File: config.mk
export PLATFORM = ihp-sg13g2
export DESIGN_NAME = pipelined_adder
export DESIGN_NICKNAME = d
export VERILOG_FILES = /design/src/rtl/pipelined_adder.sv
export SDC_FILE = /design/constraint.sdc
export NUM_CORES = 1
export LEC_CHECK = 0
export BUFFER_PORTS_ARGS = -buffer_cell sg13g2_buf_2
export CORE_UTILIZATION = 51
export CTS_BUF_LIST = sg13g2_buf_8
export DETAILED_ROUTE_END_ITERATION = 7
export PLACE_DENSITY = 0.73
export SLEW_MARGIN = 20
export SYNTH_ARGS = -nofsm -noshare
export SYNTH_HDL_FRONTEND = slang
export SYNTH_SLANG_ARGS = --single-unit
File: constraint.sdc
create_clock -name clk -period 1.6 [get_ports clk]
set_input_delay 0.4 -clock clk [delete_from_list [all_inputs] [get_ports clk]]
set_output_delay 0.4 -clock clk [all_outputs]
set_load 0.01 [all_outputs]
File: src/rtl/pipelined_adder.sv
// Pipelined WIDTH-bit adder: STAGES chunks with a registered carry between them and valid/ready flow control.
// Optional subtract mode (port i_sub) is enabled by defining PIPELINED_ADDER_SUB_EN.
module pipelined_adder #(
   parameter int WIDTH  = 32,
   parameter int STAGES = 4
) (
   input  logic             clk,
   input  logic             rst_n,
   input  logic             i_valid,
   output logic             i_ready,
   input  logic [WIDTH-1:0] i_a,
   input  logic [WIDTH-1:0] i_b,
   input  logic             i_cin,
`ifdef PIPELINED_ADDER_SUB_EN
   input  logic             i_sub,
`endif
   output logic             o_valid,
   input  logic             o_ready,
   output logic [WIDTH-1:0] o_sum,
   output logic             o_cout
);

   localparam int CHUNK = WIDTH / STAGES;

   // Bits above chunk k; operand bits at or below it are already consumed.
   function automatic logic [WIDTH-1:0] upper_mask(input int k);
      logic [WIDTH-1:0] m;
      for (int i = 0; i < WIDTH; i++) begin
         m[i] = (i >= (k + 1) * CHUNK);
      end
      return m;
   endfunction

   logic             sub0;
   logic             advance;

   logic [WIDTH-1:0] a_q   [STAGES];
   logic [WIDTH-1:0] b_q   [STAGES];
   logic [WIDTH-1:0] s_q   [STAGES];
   logic             c_q   [STAGES];
   logic             v_q   [STAGES];
   logic             sub_q [STAGES];

   logic [WIDTH-1:0] a_in   [STAGES];
   logic [WIDTH-1:0] b_in   [STAGES];
   logic [WIDTH-1:0] s_in   [STAGES];
   logic             c_in   [STAGES];
   logic             v_in   [STAGES];
   logic             sub_in [STAGES];

   logic [CHUNK:0]   part [STAGES];
   logic [WIDTH-1:0] a_d  [STAGES];
   logic [WIDTH-1:0] b_d  [STAGES];
   logic [WIDTH-1:0] s_d  [STAGES];

`ifdef PIPELINED_ADDER_SUB_EN
   assign sub0 = i_sub;
`else
   assign sub0 = 1'b0;
`endif

   // The whole pipe moves together or not at all, so bubbles are never squeezed out.
   assign advance = !o_valid || o_ready;
   assign i_ready = advance;

   always_comb begin
      a_in[0]   = i_a;
      b_in[0]   = i_b;
      s_in[0]   = '0;
      c_in[0]   = sub0 | i_cin;
      v_in[0]   = i_valid;
      sub_in[0] = sub0;
      for (int k = 1; k < STAGES; k++) begin
         a_in[k]   = a_q[k-1];
         b_in[k]   = b_q[k-1];
         s_in[k]   = s_q[k-1];
         c_in[k]   = c_q[k-1];
         v_in[k]   = v_q[k-1];
         sub_in[k] = sub_q[k-1];
      end
   end

   // Stage k adds its own chunk, keeps finished lower sum chunks and forwards the still-unused operand chunks.
   always_comb begin
      for (int k = 0; k < STAGES; k++) begin
         part[k] = {1'b0, a_in[k][k*CHUNK +: CHUNK]}
                 + {1'b0, b_in[k][k*CHUNK +: CHUNK] ^ {CHUNK{sub_in[k]}}}
                 + {{CHUNK{1'b0}}, c_in[k]};
         s_d[k] = s_in[k];
         s_d[k][k*CHUNK +: CHUNK] = part[k][CHUNK-1:0];
         a_d[k] = a_in[k] & upper_mask(k);
         b_d[k] = b_in[k] & upper_mask(k);
      end
   end

   always_ff @(posedge clk or negedge rst_n) begin
      if (!rst_n) begin
         for (int k = 0; k < STAGES; k++) begin
            a_q[k]   <= '0;
            b_q[k]   <= '0;
            s_q[k]   <= '0;
            c_q[k]   <= 1'b0;
            v_q[k]   <= 1'b0;
            sub_q[k] <= 1'b0;
         end
      end else if (advance) begin
         for (int k = 0; k < STAGES; k++) begin
            a_q[k]   <= a_d[k];
            b_q[k]   <= b_d[k];
            s_q[k]   <= s_d[k];
            c_q[k]   <= part[k][CHUNK];
            v_q[k]   <= v_in[k];
            sub_q[k] <= sub_in[k];
         end
      end
   end

   assign o_valid = v_q[STAGES-1];
   assign o_sum   = s_q[STAGES-1];
   assign o_cout  = c_q[STAGES-1];

endmodule

# Yosys cells after proc, flatten, opt, wreduce, memory -nomap -nowiden
# Cells that the tools add are included.
# totals
register_bits	184
word_cells	28
# op_classes
addsub	8
reduce_logical	2
# ops
cell	count
$add A8 B8 Y9	4
$add A9 B1 Y9	4
$logic_not A1 Y1	1
$logic_or A1 B1 Y1	1

# Logic depth before layout (Yosys ltp)
# Gate-level depths: netlist (run 1).
# logic_depth
depth_word	2
mapped_depth	8
ltp_nobuf	6

# Worst setup path before layout (run 1)
# OpenSTA, ideal clock, no wires.
# synth_path
kind	in2out
from	in o_ready
to	out i_ready
n_path_buf	4
cell_stages	6
slack_ns	0.197
t_arrival_ns	1.003
required_time_ns	1.200
path_cell_list	nor2b_1 buf_2 inv_1 buf_4 buf_2 buf_2
# synth_via
elab_chain_cells	1
# synth_lines
item	line	text
start: declaration	18	input logic o_ready,
$logic_or A1 B1 Y1	63	assign advance = !o_valid || o_ready;
end: declaration	10	output logic i_ready,
# Every way passes these cells.

# Worst setup path after layout (run 1)
# layout_path
from	reg v_q (netlist bit o_valid)
to	out i_ready
# layout_via
elab_chain_cells	2
# layout_lines
item	line	text
start: declaration	41	logic v_q [STAGES];
start signal: indexed assignment	112	v_q[k] <= v_in[k];
$logic_not A1 Y1	63	
$logic_or A1 B1 Y1	63	
# Every way passes these cells.

==> results.yml, run 1 <==
sta:
  slew_headroom_pct: 86.9
  finalSetupTns_ns: 0
  hold_viol: 0
  period_needed_ns: 1.37
  finalMaxSlewViolations: 0
  finalSetupViolCount: 0
  rsz0062_at_grt: "no"
  skew_ns: 0.0163
  fmax_ghz: 0.731
  worstMarginPinSlew_ns: 0.329
  drv_fanout: 1
  min_period_over_period_pct: 85.5
  fin_ws_ns: 0.232
cts:
  cts_tree: "done"
  cts_resized: 0
  cts_hold_buf: 0
  h-tree-depth: 5
  postCtsSetupRepairBufs: 0
  cts.sinks: 184
  clkTransAtPathRegs_ns: 0.03
  cts_buffers: 49
  clock-root-buffer: "buf_8"
  clockBufferDepth: 3
  insertion_delay_ns: 0.31
yosys:
  yosys.area_share.simple_pct: 9.29
  ys_ff_latch: 184
  synth-compound-area-share_pct: 6.51
  synth_top_area_cell: "dfrbpq_1"
  yosys.area.top_type_share_pct: 58.4
  synth.avg_cell_area_um2: 21.8
  synth_nets: 778
  synth_comb_area_leader: "multiplexers"
  muxShareOfSynthArea_pct: 17.1
  synth_xor_area_share_pct: 5.45
  netlist_instances: 709
  yosys_warnings: 1
  seq_area_frac_synth_pct: 58.4
  synth_area_leaders: "dfrbpq_1, mux2_1, xnor2_1"
  synth_cell_types: 30
  netlist_area_um2: 15400
  ys.flop_type: "dfrbpq_1"
placement:
  port_buffers: 103
  post-place-ws_ns: 0.105
  place_area_um2: 16800
  place_congestion: 0.511
  dp_hpwl_mm: 18.4
  post-place-cells: 852
run_status:
  violations: "fanout limit"
  status: "complete, but fails checks"
power:
  max-vdd-ir-drop_mv: 12.9
  power_density_nw_per_um2: 987
  leakage_nw: 857
floorplanning:
  initial_core_util_pct: 52.4
  die_w_um: 209
  rows: 45
  die_h_um: 209
  die_area_um2: 43700
  taps: 0
  coreArea_um2: 29500
  io_pins: 104
global_routing:
  busiest_layer: "Metal2"
  grt_use_metal2_pct: 19.0
  grt_max_degree: 17
  grt-ovfl-total: 0
  metal3_usage_pct: 11.4
  grtUsagemetal4_pct: 0
  antenna_found_initial: 0
  grt_pass1_wl_mm: 38.8
  grt_pass1_vias: 6037
  grt_util_all_layers_pct: 7.40
finish:
  stdcell_count: 909
  diodes: 0
  final_area_um2: 18000
  layout-drive-gt1-share_pct: 20.8
  nNetsFinal: 972
  syn2layout_area_growth_pct: 16.7
worst_setup_path:
  max_stage_delay_ns: 0.18
  cp.required_ns: 1.20
  crit_chain: "nor2b_1, inv_1, buf_8, buf_2"
  crit_buf_inv: 3
  cp-start-kind: "flop"
  worstSetupPathType: "flop to primary output"
  crit_family: "buffers and inverters"
  end_kind: "primary output"
  cp.arrival_ns: 0.97
  critPathSlowestCell: "dfrbpq_1"
  reg2regPathDepth: 6
  crit_fanout: 7
  cp.depth: 4
detailed_routing:
  metal4WireLength_um: 488
  antenna_left: 0
  drtIter0Drc: 254
  drc: 0
  vias: 5665
  wl_metal2_mm: 13.2
  drt_first_pass_iters: 4
  wl_metal3_mm: 10.1
  routed_wl_mm: 23.9
  post_drt_wl_per_cell_um: 26.2
  via_per_inst: 6.23
min_path:
  hold_class: "input pin to flop"
  holdPathStages: 3
run:
  cap_violations: 0
[report_power, final]
group	switching [mW]	internal (mW)
combinational	1.94	2.54
sequential	0.902	8.89
clock	1.26	2.25
[metal layers]
| metal | up-vias | share of wire (%) |
|---|---|---|
| Metal5 | - | 0.14 |
| Metal4 | 4 | 2.0 |
| Metal3 | 99 | 42 |
| Metal2 | 2529 | 55 |
| Metal1 | 3033 | - |
[worst register-to-register path: stages, from the launching register on]
cell	delay (ns)
dfrbpq_1	0.22
o21ai_1	0.15
a21oi_2	0.12
o21ai_1	0.30
o21ai_1	0.20
xnor2_1	0.15
a21oi_1	0.09
[flip-flops by register name, summed over array words and instances, names as in the netlist]
| name | flops |
|---|---|
| s_d | 48 |
| o_sum | 32 |
| a_d | 24 |
| a_in | 24 |
| b_d | 24 |
| b_in | 24 |
| c_in | 3 |
| v_in | 3 |
| o_cout | 1 |
| o_valid | 1 |
[per-stage QoR]
stage / hold slack (ns) / util [%] / power, mW
after detailed placement: 0.278 / 57.1 / 14.4
after global routing: 0.213 / 61.1 / 18.7
after floorplan: 0.262 / - / 13.0
after global placement: 0.271 / 57.1 / 14.2
final: 0.265 / 61.1 / 17.8
after CTS: 0.235 / 61.1 / 17.9
[worst paths after layout]
check | from | to | slack (ns)
hold reg to reg | s_d[69]$_DFFE_PN0P_ | s_d[69]$_DFFE_PN0P_ | 0.28
setup reg to reg | c_in[2]$_DFFE_PN0P_ | s_d[47]$_DFFE_PN0P_ | 0.26
min in group asynchronous | rst_n | a_d[93]$_DFFE_PN0P_ | 0.48
max in group asynchronous | rst_n | b_in[75]$_DFFE_PN0P_ | 0.66
setup / recovery | o_valid$_DFFE_PN0P_ | i_ready | 0.23
hold / removal | i_a[10] | a_in[74]$_DFFE_PN0P_ | 0.27
[synth_stat cells, types with 11 or more instances]
master    instances
or2_1            11
nor4_1           18
dfrbpq_1        184
buf_1            32
nor3_1           19
buf_2            14
nand3_1          11
mux2_1          144
xnor2_1          34
a21oi_1          24
nor2_1           35
inv_1            11
o21ai_1          52
nand2_1          36
xor2_1           24
[cell usage in the layout, fill, tap and decap left out, types with 18 or more instances in the layout]
cell      synthesis  routed
dfrbpq_1        184     184
mux2_1          144     144
buf_2            14     118
buf_1            32      61
buf_8             2      57
o21ai_1          52      52
nand2_1          36      36
nor2_1           35      35
xnor2_1          34      34
xor2_1           24      24
a21oi_1          24      24
inv_1            11      19
nor3_1           19      19
nor4_1           18      18
[layout make-up]
type	count	area [um^2]
Fill cell	1411	11500
Sequential cell	184	9010
Multi-Input combinational cell	463	5910
Timing Repair Buffer	194	1830
Clock buffer	49	1160
Inverter	11	59.9
Clock inverter	8	43.5
[cell families (layout without fill, tap and decap cells)]
family | count (synthesis) | count (layout)
muxes | 145 | 145
xor gates and xnor gates | 58 | 58
buffers and inverters | 62 | 262
and+or+nand+nor | 159 | 159
DFF | 184 | 184
AOI/OAI and AO/OA | 101 | 101
(Power assumes the default switching activity.)
==> run 2: changes to the inputs <==
--- a/config.mk
+++ b/config.mk
@@ -10,6 +10,7 @@
 export CTS_BUF_LIST = sg13g2_buf_8
 export DETAILED_ROUTE_END_ITERATION = 7
 export PLACE_DENSITY = 0.73
+export REMOVE_ABC_BUFFERS = 1
 export SLEW_MARGIN = 20
 export SYNTH_ARGS = -nofsm -noshare
 export SYNTH_HDL_FRONTEND = slang
==> run 2 against run 1 <==
The flow still finishes with violations (fanout limit). Wire length rose by 5.7%. Via count rose by 1.2%. Highest routed layer is now Metal4. Clock power barely moved. Clock-buffer cell count did not move.
==> results.yml, run 2 (synthesized netlist as in run 1, its figures left out) <==
placement:
  post-place-ws_ns: -0.138
  dp_hpwl_mm: 19.5
  post-place-cells: 865
  place_congestion: 0.528
  port_buffers: 103
sta:
  finalSetupTns_ns: 0
  slew_headroom_pct: 87.9
  hold_ws_ns: 0.261
  skew_ns: 0.00360
  finalSetupViolCount: 0
  drv_fanout: 1
  fmax_ghz: 0.683
  min_period_over_period_pct: 91.4
  rsz0062_at_grt: "no"
  hold_viol: 0
  fin_ws_ns: 0.137
  finalMaxSlewViolations: 0
  worstMarginPinSlew_ns: 0.304
  period_needed_ns: 1.46
finish:
  layout_common_cells: "dfrbpq_1, mux2_1, buf_2"
  layout_commonest_cell: "dfrbpq_1"
  syn2layout_area_growth_pct: 17.7
  largest_reg_flops: 48
  nNetsFinal: 985
  layout-drive-gt1-share_pct: 21.5
  diodes: 0
  stdcell_count: 922
min_path:
  hold_class: "input pin to flop"
cts:
  cts_tree: "done"
  cts_resized: 2
  clock-root-buffer: "buf_8"
  postCtsSetupRepairBufs: 0
  cts_hold_buf: 0
  cts_buffers: 49
  cts.sinks: 184
  clkTransAtPathRegs_ns: 0.03
  clockBufferDepth: 3
  insertion_delay_ns: 0.30
  h-tree-depth: 5
floorplanning:
  initial_core_util_pct: 52.4
  io_pins: 104
  die_area_um2: 43700
  die_h_um: 209
  rows: 45
  coreArea_um2: 29500
  die_w_um: 209
  taps: 0
detailed_routing:
  vias: 5732
  routed_wl_mm: 25.2
  antenna_left: 0
  drtIter0Drc: 258
  post_drt_wl_per_cell_um: 27.3
  via_per_inst: 6.22
  drt_first_pass_iters: 4
  drc: 0
power:
  leakage_nw: 843
  power_density_nw_per_um2: 986
  max-vdd-ir-drop_mv: 10.9
worst_setup_path:
  crit_fanout: 6
  end_kind: "primary output"
  cp.arrival_ns: 1.06
  cp-start-kind: "flop"
  cp.required_ns: 1.20
  worstSetupPathType: "flop to primary output"
global_routing:
  grt-ovfl-total: 0
  grt_pass1_wl_mm: 40.3
  antenna_found_initial: 0
  grt_pass1_vias: 6079
  grt_max_degree: 17
  grt_util_all_layers_pct: 7.73
run:
  cap_violations: 0
run_status:
  status: "complete, but fails checks"
  violations: "fanout limit"
run 2: metrics by stage:
step           util [%]  power [mW]  cell area, um^2
2_1_floorplan         -        13.4            15000
3_3_place_gp       57.5        14.2            16900
3_5_place_dp       57.5        14.5            17000
4_1_cts            61.6        18.0            18200
5_1_grt            61.6        18.8            18200
6_report           61.6        17.9            18200
run 2: worst max-delay path: stages (launching register included):
cell and delay, ns:
dfrbpq_1 0.19, nor2b_2 0.19, inv_4 0.08, buf_8 0.09
buf_1 0.10, buf_2 0.11
run 2: final cells by class:
cell class / instances / area, um^2
fillers: 1433 / 11300
repair buffers: 207 / 1970
multi-input cells: 463 / 5920
flip-flops and latches: 184 / 9010
inverters: 11 / 65.3
clock inverters: 8 / 43.5
clock buffers: 49 / 1160
run 2: power by group:
| part | internal (mW) | switching [mW] | total (mW) |
|---|---|---|---|
| sequential | 8.89 | 0.917 | 9.80 |
| clock | 2.26 | 1.26 | 3.52 |
| combinational | 2.58 | 2.01 | 4.58 |
| total | 13.7 | 4.19 | 17.9 |
run 2: worst paths after layout:
check / slack (ns) / start / cells past startpoint / to
setup / recovery: 0.14 / o_valid$_DFFE_PN0P_ / 5 / i_ready
hold / removal: 0.26 / i_a[11] / 3 / a_in[75]$_DFFE_PN0P_
setup reg to reg: 0.23 / b_in[48]$_DFFE_PN0P_ / 6 / s_d[23]$_DFFE_PN0P_
hold reg to reg: 0.28 / s_d[21]$_DFFE_PN0P_ / 2 / s_d[21]$_DFFE_PN0P_
max in group asynchronous: 0.72 / rst_n / 4 / b_d[88]$_DFFE_PN0P_
min in group asynchronous: 0.47 / rst_n / 2 / b_d[89]$_DFFE_PN0P_
run 2: layer usage:
| metal | GRT usage [%] | wire length, um | up-vias |
|---|---|---|---|
| Metal1 | - | - | 3065 |
| Metal2 | 19.1 | 13600 | 2608 |
| Metal3 | 12.5 | 11300 | 59 |
| Metal4 | 0 | 256 | 0 |
| Metal5 | 0 | 0 | - |
==> run 3: changes to the inputs <==
--- a/config.mk
+++ b/config.mk
@@ -6,10 +6,10 @@
 export NUM_CORES = 1
 export LEC_CHECK = 0
 export BUFFER_PORTS_ARGS = -buffer_cell sg13g2_buf_2
-export CORE_UTILIZATION = 51
+export CORE_UTILIZATION = 45
 export CTS_BUF_LIST = sg13g2_buf_8
 export DETAILED_ROUTE_END_ITERATION = 7
-export PLACE_DENSITY = 0.73
+export PLACE_DENSITY = 0.66
 export REMOVE_ABC_BUFFERS = 1
 export SLEW_MARGIN = 20
 export SYNTH_ARGS = -nofsm -noshare
==> run 3 against run 2 <==
The run still ends with fanout limit unresolved. Critical path type unchanged. Maximum frequency grew 7.3%. Clock skew grew 0.0017 ns. Non-clock buffer count shrank 15.
==> results.yml, run 3 (synthesized netlist as in run 1, its figures left out) <==
global_routing:
  antenna_found_initial: 0
  grt_pass1_wl_mm: 40.5
  grt_util_all_layers_pct: 7.06
  grt-ovfl-total: 0
  grt_max_degree: 17
  grt_pass1_vias: 6201
worst_setup_path:
  crit_family: "buffers and inverters"
  cp-start-kind: "flop"
  end_kind: "primary output"
  crit_chain: "nor2b_1, inv_1, buf_2, buf_2"
  crit_buf_inv: 3
  max_stage_delay_ns: 0.19
  cp.arrival_ns: 0.96
  worstSetupPathType: "flop to primary output"
  crit_fanout: 6
  path_common_cell: "buf_2"
  critPathSlowestCell: "dfrbpq_1"
  cp.required_ns: 1.20
floorplanning:
  die_w_um: 220
  die_area_um2: 48500
  rows: 48
  coreArea_um2: 33500
  io_pins: 104
  die_h_um: 220
  taps: 0
  initial_core_util_pct: 46.0
cts:
  clockBufferDepth: 3
  cts_hold_buf: 0
  insertion_delay_ns: 0.30
  postCtsSetupRepairBufs: 0
  h-tree-depth: 5
  cts_resized: 0
  clock-root-buffer: "buf_8"
  cts.sinks: 184
  cts_tree: "done"
  clkTransAtPathRegs_ns: 0.03
  cts_buffers: 49
finish:
  layout-drive-gt1-share_pct: 21.5
  fin_util_pct: 53.5
  stdcell_count: 907
  diodes: 0
  layout_common_cells: "dfrbpq_1, mux2_1, buf_2"
  nNetsFinal: 970
  largest_reg_flops: 48
  syn2layout_area_growth_pct: 16.2
  layout_commonest_cell: "dfrbpq_1"
  final.fill_count: 1781
placement:
  post-place-cells: 850
  place_congestion: 0.546
  dp_hpwl_mm: 19.1
  port_buffers: 103
  post-place-ws_ns: 0.0944
power:
  max-vdd-ir-drop_mv: 9.72
  p_sw_mw: 4.14
  p_comb_share_pct: 25.1
  power_density_nw_per_um2: 991
  switching_share_pct: 23.3
  leakage_nw: 1100
  clockPowerShare_pct: 19.9
  intPower_mw: 13.6
  seqPwrFrac_pct: 55.0
  power_mw: 17.8
sta:
  slew_headroom_pct: 86.7
  finalMaxSlewViolations: 0
  period_needed_ns: 1.36
  fin_ws_ns: 0.236
  finalSetupViolCount: 0
  hold_viol: 0
  skew_ns: 0.00528
  fmax_ghz: 0.733
  drv_fanout: 1
  worstMarginPinSlew_ns: 0.333
  rsz0062_at_grt: "no"
  min_period_over_period_pct: 85.3
min_path:
  hold_class: "input pin to flop"
detailed_routing:
  post_drt_wl_per_cell_um: 27.8
  drc: 0
  routed_wl_mm: 25.2
  antenna_left: 0
  drtIter0Drc: 266
  drt_first_pass_iters: 4
  via_per_inst: 6.21
  vias: 5635
run:
  cap_violations: 0
run_status:
  status: "complete, but fails checks"
  violations: "fanout limit"
## run 3: cell count changes in the layout (fill, tap and decap cells not counted), sizes merged
cell / delta
buf: -15
## run 3: final timing paths
path	endpoint	depth (start not counted)	slack (ns)	startpoint
max	i_ready	4	0.24	o_valid$_DFFE_PN0P_
min	a_in[74]$_DFFE_PN0P_	3	0.27	i_a[10]
max reg2reg	o_cout$_DFFE_PN0P_	6	0.26	b_in[29]$_DFFE_PN0P_
min reg2reg	s_d[65]$_DFFE_PN0P_	2	0.28	s_d[65]$_DFFE_PN0P_
max in group asynchronous	a_d[59]$_DFFE_PN0P_	4	0.72	rst_n
min in group asynchronous	o_valid$_DFFE_PN0P_	1	0.33	rst_n
## run 3: routing by layer
metal   wire, um  vias up  track usage [%]
Metal5         4        -                0
Metal4       231        2                0
Metal3     11500       75             11.6
Metal2     13500     2534             17.2
Metal1         -     3024                -
## run 3: power by group through the flow
stage / clock [mW] / combinational [mW] / sequential (mW)
finish: 3.54 / 4.46 / 9.78
global route: 3.78 / 4.95 / 9.97
CTS: 3.60 / 4.51 / 9.81
detailed placement: 0 / 4.48 / 9.85
global placement: 0 / 4.35 / 9.79
floorplan: 0 / 3.76 / 9.66
## run 3: stage by stage
step | cell area [um^2] | TNS, ns | hold slack [ns]
global placement | 16700 | 0 | 0.272
floorplan | 15000 | -802.83 | 0.262
global route | 17900 | 0 | 0.253
detailed placement | 16700 | 0 | 0.278
finish | 17900 | 0 | 0.266
CTS | 17900 | 0 | 0.242
## run 3: tightest hold or removal path: cells and delay by family
kind	cells	cell delay, ns
buffers and inverters	1	0.06
AO/OA/AOI/OAI	1	0.04
AND/OR/NAND/NOR	1	0.03
## run 3: cell type report
type / instances / area [um^2] / share of cell area [%]
sequential: 184 / 9010 / 50.3
multi-input combinational: 463 / 5910 / 33.0
timing repair buffer: 192 / 1750 / 9.76
clock buffer: 49 / 1160 / 6.44
inverter: 11 / 59.9 / 0.334
clock inverter: 8 / 43.5 / 0.243
